==> src/rtl/cdb_arbiter_if.sv <==
// Bundle of producer handshakes and the common data bus shared by the
// cdb_arbiter and whatever drives its producer side.
interface cdb_arbiter_if #(
  parameter int ROB_WIDTH_BIT = 4
);
  logic                     alu_valid;
  logic [31:0]              alu_value;
  logic [ROB_WIDTH_BIT-1:0] alu_dest;
  logic [31:0]              alu_jalr_pc;
  logic                     alu_ready;

  logic                     ld_valid;
  logic [31:0]              ld_value;
  logic [ROB_WIDTH_BIT-1:0] ld_dest;
  logic                     ld_ready;

  logic                     st_valid;
  logic [ROB_WIDTH_BIT-1:0] st_dest;
  logic                     st_ready;

  logic                     cdb_valid;
  logic [1:0]               cdb_src;
  logic [31:0]              cdb_value;
  logic [ROB_WIDTH_BIT-1:0] cdb_dest;
  logic [31:0]              cdb_jalr_pc;

  // Round-robin pointer, exported for observation only.
  logic [1:0]               rr_ptr;

  modport master (
    output alu_valid, alu_value, alu_dest, alu_jalr_pc,
    output ld_valid, ld_value, ld_dest,
    output st_valid, st_dest,
    input  alu_ready, ld_ready, st_ready,
    input  cdb_valid, cdb_src, cdb_value, cdb_dest, cdb_jalr_pc, rr_ptr
  );

  modport slave (
    input  alu_valid, alu_value, alu_dest, alu_jalr_pc,
    input  ld_valid, ld_value, ld_dest,
    input  st_valid, st_dest,
    output alu_ready, ld_ready, st_ready,
    output cdb_valid, cdb_src, cdb_value, cdb_dest, cdb_jalr_pc, rr_ptr
  );
endinterface

==> src/rtl/cdb_arbiter.sv <==
// Three producer skid FIFOs drained round-robin, one entry per cycle, onto a
// registered common data bus feeding the ROB writeback and operand snoop.
module cdb_arbiter #(
  parameter int ROB_WIDTH_BIT = 4,
  parameter int FIFO_DEPTH    = 2
) (
  input  logic clk_in,
  input  logic rst_in,
  input  logic rdy_in,
  input  logic clear_all,
  cdb_arbiter_if.slave bus
);
  localparam int AW = (FIFO_DEPTH > 1) ? $clog2(FIFO_DEPTH) : 1;
  localparam int CW = $clog2(FIFO_DEPTH + 1);

  // Handshake: a producer transfer happens on a posedge where x_valid and
  // x_ready are both high; x_ready never looks at the same-cycle pop.
  logic [2:0]               in_valid;
  logic [31:0]              in_value [3];
  logic [ROB_WIDTH_BIT-1:0] in_dest  [3];
  logic [31:0]              in_jalr  [3];

  logic [31:0]              val_mem  [3][FIFO_DEPTH];
  logic [ROB_WIDTH_BIT-1:0] dest_mem [3][FIFO_DEPTH];
  logic [31:0]              jalr_mem [3][FIFO_DEPTH];
  logic [AW-1:0]            head     [3];
  logic [AW-1:0]            tail     [3];
  logic [CW-1:0]            count    [3];

  logic [2:0] ready;
  logic [2:0] push;
  logic [2:0] pop;
  logic [1:0] rr_ptr;
  logic       grant_any;
  logic [1:0] grant_src;
  logic [1:0] next_rr;

  always_comb begin
    in_valid    = {bus.st_valid, bus.ld_valid, bus.alu_valid};
    in_value[0] = bus.alu_value;
    in_value[1] = bus.ld_value;
    in_value[2] = 32'd0;
    in_dest[0]  = bus.alu_dest;
    in_dest[1]  = bus.ld_dest;
    in_dest[2]  = bus.st_dest;
    in_jalr[0]  = bus.alu_jalr_pc;
    in_jalr[1]  = 32'd0;
    in_jalr[2]  = 32'd0;
  end

  always_comb begin
    for (int k = 0; k < 3; k++) begin
      ready[k] = rdy_in && !clear_all && (count[k] != CW'(FIFO_DEPTH));
      push[k]  = in_valid[k] && ready[k];
    end
  end

  assign bus.alu_ready = ready[0];
  assign bus.ld_ready  = ready[1];
  assign bus.st_ready  = ready[2];
  assign bus.rr_ptr    = rr_ptr;

  function automatic logic [1:0] rot(input logic [1:0] p, input logic [1:0] i);
    logic [2:0] s;
    s = {1'b0, p} + {1'b0, i};
    if (s >= 3'd3) s = s - 3'd3;
    return s[1:0];
  endfunction

  always_comb begin
    logic [1:0] cand;
    cand      = 2'd0;
    grant_any = 1'b0;
    grant_src = 2'd0;
    if (rdy_in && !clear_all) begin
      for (int i = 0; i < 3; i++) begin
        cand = rot(rr_ptr, 2'(i));
        if (!grant_any && (count[cand] != '0)) begin
          grant_any = 1'b1;
          grant_src = cand;
        end
      end
    end
    next_rr = (grant_src == 2'd2) ? 2'd0 : grant_src + 2'd1;
    for (int k = 0; k < 3; k++) begin
      pop[k] = grant_any && (grant_src == 2'(k));
    end
  end

  always_ff @(posedge clk_in) begin
    if (rst_in) begin
      for (int k = 0; k < 3; k++) begin
        head[k]  <= '0;
        tail[k]  <= '0;
        count[k] <= '0;
      end
      rr_ptr          <= 2'd0;
      bus.cdb_valid   <= 1'b0;
      bus.cdb_src     <= 2'd0;
      bus.cdb_value   <= 32'd0;
      bus.cdb_dest    <= '0;
      bus.cdb_jalr_pc <= 32'd0;
    end else if (rdy_in) begin
      if (clear_all) begin
        for (int k = 0; k < 3; k++) begin
          head[k]  <= '0;
          tail[k]  <= '0;
          count[k] <= '0;
        end
        rr_ptr        <= 2'd0;
        bus.cdb_valid <= 1'b0;
      end else begin
        for (int k = 0; k < 3; k++) begin
          if (push[k]) begin
            val_mem[k][tail[k]]  <= in_value[k];
            dest_mem[k][tail[k]] <= in_dest[k];
            jalr_mem[k][tail[k]] <= in_jalr[k];
            tail[k]              <= tail[k] + AW'(1);
          end
          if (pop[k]) head[k] <= head[k] + AW'(1);
          case ({push[k], pop[k]})
            2'b10:   count[k] <= count[k] + CW'(1);
            2'b01:   count[k] <= count[k] - CW'(1);
            default: count[k] <= count[k];
          endcase
        end
        // Data outputs keep their last value on idle cycles.
        bus.cdb_valid <= grant_any;
        if (grant_any) begin
          bus.cdb_src     <= grant_src;
          bus.cdb_value   <= val_mem[grant_src][head[grant_src]];
          bus.cdb_dest    <= dest_mem[grant_src][head[grant_src]];
          bus.cdb_jalr_pc <= jalr_mem[grant_src][head[grant_src]];
          rr_ptr          <= next_rr;
        end
      end
    end
  end
endmodule

==> src/flat_wrapper.sv <==
// flat-port wrapper written by rule: the top's interface ports become plain ports
module cdb_arbiter_flat 
#(
  parameter int ROB_WIDTH_BIT = 4,
  parameter int FIFO_DEPTH    = 2
)
  (clk_in, rst_in, rdy_in, clear_all, bus_alu_valid, bus_alu_value, bus_alu_dest, bus_alu_jalr_pc, bus_ld_valid, bus_ld_value, bus_ld_dest, bus_st_valid, bus_st_dest, bus_alu_ready, bus_ld_ready, bus_st_ready, bus_cdb_valid, bus_cdb_src, bus_cdb_value, bus_cdb_dest, bus_cdb_jalr_pc, bus_rr_ptr);
  cdb_arbiter_if #(.ROB_WIDTH_BIT(ROB_WIDTH_BIT)) bus_i ();
  input  logic clk_in;
  input  logic rst_in;
  input  logic rdy_in;
  input  logic clear_all;
  input wire logic [$bits(bus_i.alu_valid)-1:0] bus_alu_valid;
  input wire logic [$bits(bus_i.alu_value)-1:0] bus_alu_value;
  input wire logic [$bits(bus_i.alu_dest)-1:0] bus_alu_dest;
  input wire logic [$bits(bus_i.alu_jalr_pc)-1:0] bus_alu_jalr_pc;
  input wire logic [$bits(bus_i.ld_valid)-1:0] bus_ld_valid;
  input wire logic [$bits(bus_i.ld_value)-1:0] bus_ld_value;
  input wire logic [$bits(bus_i.ld_dest)-1:0] bus_ld_dest;
  input wire logic [$bits(bus_i.st_valid)-1:0] bus_st_valid;
  input wire logic [$bits(bus_i.st_dest)-1:0] bus_st_dest;
  output wire logic [$bits(bus_i.alu_ready)-1:0] bus_alu_ready;
  output wire logic [$bits(bus_i.ld_ready)-1:0] bus_ld_ready;
  output wire logic [$bits(bus_i.st_ready)-1:0] bus_st_ready;
  output wire logic [$bits(bus_i.cdb_valid)-1:0] bus_cdb_valid;
  output wire logic [$bits(bus_i.cdb_src)-1:0] bus_cdb_src;
  output wire logic [$bits(bus_i.cdb_value)-1:0] bus_cdb_value;
  output wire logic [$bits(bus_i.cdb_dest)-1:0] bus_cdb_dest;
  output wire logic [$bits(bus_i.cdb_jalr_pc)-1:0] bus_cdb_jalr_pc;
  output wire logic [$bits(bus_i.rr_ptr)-1:0] bus_rr_ptr;
  assign bus_i.alu_valid = bus_alu_valid;
  assign bus_i.alu_value = bus_alu_value;
  assign bus_i.alu_dest = bus_alu_dest;
  assign bus_i.alu_jalr_pc = bus_alu_jalr_pc;
  assign bus_i.ld_valid = bus_ld_valid;
  assign bus_i.ld_value = bus_ld_value;
  assign bus_i.ld_dest = bus_ld_dest;
  assign bus_i.st_valid = bus_st_valid;
  assign bus_i.st_dest = bus_st_dest;
  assign bus_alu_ready = bus_i.alu_ready;
  assign bus_ld_ready = bus_i.ld_ready;
  assign bus_st_ready = bus_i.st_ready;
  assign bus_cdb_valid = bus_i.cdb_valid;
  assign bus_cdb_src = bus_i.cdb_src;
  assign bus_cdb_value = bus_i.cdb_value;
  assign bus_cdb_dest = bus_i.cdb_dest;
  assign bus_cdb_jalr_pc = bus_i.cdb_jalr_pc;
  assign bus_rr_ptr = bus_i.rr_ptr;
  cdb_arbiter #(.ROB_WIDTH_BIT(ROB_WIDTH_BIT), .FIFO_DEPTH(FIFO_DEPTH)) u_core (.clk_in(clk_in), .rst_in(rst_in), .rdy_in(rdy_in), .clear_all(clear_all), .bus(bus_i));
endmodule
==> config.mk <==
export PLATFORM = asap7
export DESIGN_NAME = cdb_arbiter_flat
export DESIGN_NICKNAME = d
export VERILOG_FILES = /design/src/rtl/cdb_arbiter_if.sv /design/src/rtl/cdb_arbiter.sv /design/src/flat_wrapper.sv
export SDC_FILE = /design/constraint.sdc
export NUM_CORES = 1
export LEC_CHECK = 0
export BUFFER_PORTS_ARGS = -buffer_cell BUFx4_ASAP7_75t_R
export CORE_MARGIN = 1.2
export CORE_UTILIZATION = 40
export CORNER = BC
export DETAILED_ROUTE_END_ITERATION = 8
export SKIP_LAST_GASP = 1
export SYNTH_ARGS = -nofsm -noshare
export SYNTH_HDL_FRONTEND = slang
export SYNTH_SLANG_ARGS = --single-unit
==> constraint.sdc <==
# times in ps, capacitances in fF
create_clock -name clk_in -period 320 [get_ports clk_in]
set_input_delay 32 -clock clk_in [delete_from_list [all_inputs] [get_ports clk_in]]
set_output_delay 32 -clock clk_in [all_outputs]
set_load 1 [all_outputs]
==> impl_metrics.py <==
metrics = {
    "outcome": {
        "status": "finished clean",
    },
    "clock_network": {
        "insertion_delay_ps": 66,
        "cts_resized": 0,
        "hold_buffers": 217,
        "clkSinkCount": 301,
        "clockBufferDepth": 3,
        "clockRootBuffer": "BUFx8",
        "clk_pin_slew_ps": 21,
        "postCtsSetupBuffers": 0,
        "cts_tree": "built",
        "numCtsBuffers": 17,
        "htreeDepth": 1,
    },
    "layout": {
        "layout_common_cells": "301 x DFFHQNx1, 273 x AO21x1, 229 x NOR2x1",
        "fin_util": 0.501,
        "synthToLayoutAreaGrowth_pct": 23.1,
        "mostFrequentLayoutCell": "DFFHQNx1",
        "nets": 1858,
        "num_antenna_cells": 0,
        "fillers": 2334,
        "finalInstanceArea_um2": 225,
        "drive_above_1_share": 0.335,
    },
    "die": {
        "die_area_um2": 566,
        "die_w_um": 23.8,
        "io_pins": 191,
        "coreArea_um2": 449,
        "rows": 78,
        "die-height_um": 23.8,
        "start_util": 0.407,
    },
    "critical_path": {
        "cp_max_fo": 18,
        "r2r_setup_slack_ps": 44,
        "endpoint_kind": "flop",
        "crit_end": "u_core.bus.cdb_jalr_pc[20]",
        "worstSetupStartpointType": "flop",
        "r2r-start": "u_core.count[0][1]",
        "cp-startpoint": "u_core.count[0][1]",
        "critical_path_required_ps": 380,
        "reg2regPathDepth": 8,
        "reg2reg_to": "u_core.bus.cdb_jalr_pc[20]",
        "crit_arrival_ps": 336,
        "critical_path_class": "reg2reg",
    },
    "yosys": {
        "synth_nets": 1495,
        "syn-cell-area_um2": 183,
        "synth.avg_cell_area_um2": 0.133,
        "ys_seq_elements": 301,
        "syn_inst": 1380,
        "synth_cell_type_count": 34,
        "synth_warnings": 6,
        "seq_area_frac_synth": 0.480,
    },
    "power": {
        "leakagePower_nw": 143,
        "power_density_nw_per_um2": 17400,
        "ir_drop_mv": 8.32,
    },
    "drt": {
        "vias_per_cell": 6.79,
        "dr.pass1.iters": 4,
        "wl_per_cell_um": 2.15,
        "totalWireLength_mm": 4.11,
        "ant_nets": 0,
        "wl_m2_mm": 1.78,
        "wl_m3_mm": 1.86,
        "dr_wl_m4_um": 317,
        "first_iter_violations": 261,
        "drc": 0,
        "route.vias.total": 13000,
    },
    "global_route": {
        "grt_pass1_vias": 12000,
        "grt_util_all_layers": 0.0854,
        "grt_pass1_wl_mm": 6.31,
        "grt_overflow": 0,
        "grt_start_max_net_pins": 57,
    },
    "timing": {
        "min_period_ps": 276,
        "max_slew.worst_pin.slew_ps": 129,
        "period_share": 0.863,
        "relSlewSlack": 0.598,
        "whs_ps": 3.81,
        "hold_violations": 0,
        "fmax_mhz": 3620,
        "setup_tns_ps": 0,
        "setup_violations": 0,
        "skew_ps": 6.82,
        "rsz0062_at_grt": "no",
        "maxSlewViolCount": 0,
    },
    "place": {
        "io_buffers": 190,
        "placed_cell_area_um2": 203,
        "place_congestion": 0.522,
        "hpwl_mm": 2.78,
    },
    "min_path": {
        "hold_path_class": "in2reg",
    },
    "flow_run": {
        "drv_cap": 0,
    },
}
## kinds of logic (layout without fill, tap and decap cells)
family	after synthesis	in the layout	share of synthesized area
and+or+nand+nor	445	445	0.216
AOI/OAI and AO/OA	421	421	0.230
DFF	301	301	0.480
buffers and inverters	209	582	0.0710
xor gates and xnor gates	4	4	0.00351
## metal layers
metal | up-vias | part of all wire | track usage
M3 | 570 | 0.45 | 0.168
M7 | - | 0 | 0
M2 | 6947 | 0.43 | 0.210
M5 | 0 | 0.035 | 0.0196
M1 | 5329 | - | -
M4 | 114 | 0.077 | 0.0194
M6 | 0 | 0 | 0
## cells in the mapped netlist
cell type,count,share of area
BUFx3,11,0.0053
XNOR2x2,3,0.0026
AO21x2,5,0.0028
DFFHQNx1,301,0.48
BUFx2,79,0.031
AO221x1,9,0.0072
NOR2x1,229,0.11
OAI21x1,12,0.0077
INVx3,1,0.00040
AND4x1,3,0.0017
OAI22x1,16,0.013
AOI22x1,2,0.0016
OR2x2,4,0.0019
OR4x1,11,0.0061
OR3x1,4,0.0019
NAND2x2,2,0.0016
AND2x4,1,0.00080
AND3x1,17,0.0081
BUFx4f,3,0.0019
NAND2x1,115,0.055
AO211x2,1,0.0013
OA211x2,26,0.017
AND2x2,57,0.027
AO32x2,1,0.00072
NOR3x1,1,0.00088
AO21x1,274,0.13
INVx1,107,0.026
AOI21x1,3,0.0019
XOR2x2,1,0.00088
OA21x2,7,0.0039
BUFx6f,8,0.0064
NAND3x1,1,0.00088
AO32x1,62,0.040
AOI211x1,3,0.0029
## critical path, cell delays in order, from the launching register on
cell,delay [ps]
DFFHQNx1,50
AND2x2,24
AO21x1,20
AO32x2,36
NAND2x2,22
AO21x2,45
BUFx3,34
NAND2x1,8
AO32x1,23
## sequential cells by signal, summed over array words and instances (netlist names)
name and count:
u_core.count 6, u_core.val_mem 128, u_core.bus.cdb_dest 4, u_core.jalr_mem 64, u_core.bus.cdb_valid 1, u_core.bus.cdb_jalr_pc 32, u_core.bus.cdb_src 2, u_core.head 3
u_core.bus.rr_ptr 2, u_core.tail 3, u_core.dest_mem 24, u_core.bus.cdb_value 32
## layout make-up
type,instances,area (um^2),share of cell area
repair buffers,445,39.4,0.175
flip-flops and latches,301,87.8,0.390
inverters,108,4.75,0.0211
well taps,156,4.55,0.0202
clock inverters,2,0.190,0.000842
clock buffers,27,6.12,0.0272
multi-input cells,870,82.4,0.366
## worst min path at each step
stage,from,cells past startpoint,slack (ps),end
finish,bus_ld_value[12],4,4,u_core.val_mem[1][12]
global route,rdy_in,3,2,u_core.bus.rr_ptr[1]
CTS,bus_ld_value[24],3,0.03,u_core.val_mem[1][24]
detailed placement,u_core.bus.rr_ptr[1],1,40,u_core.bus.rr_ptr[1]
global placement,u_core.bus.rr_ptr[1],1,41,u_core.bus.rr_ptr[1]
floorplan,bus_st_dest[0],1,36,u_core.dest_mem[2][0]
## where the power goes
part	switching (mW)	internal (mW)	total [mW]
registers	0.189	1.84	2.03
clock network	0.495	0.521	1.02
logic	0.339	0.538	0.876
total	1.02	2.90	3.92
## stage by stage
stage,setup slack [ps],power (mW),std cells
after global placement,45.1,2.89,1662
final,43.9,3.92,1909
after floorplan,73.6,2.75,1380
after CTS,45.9,3.94,1908
after global routing,35.6,4.03,1909
after detailed placement,43.4,2.89,1662
Note: power is estimated with default switching activity, not from simulation.
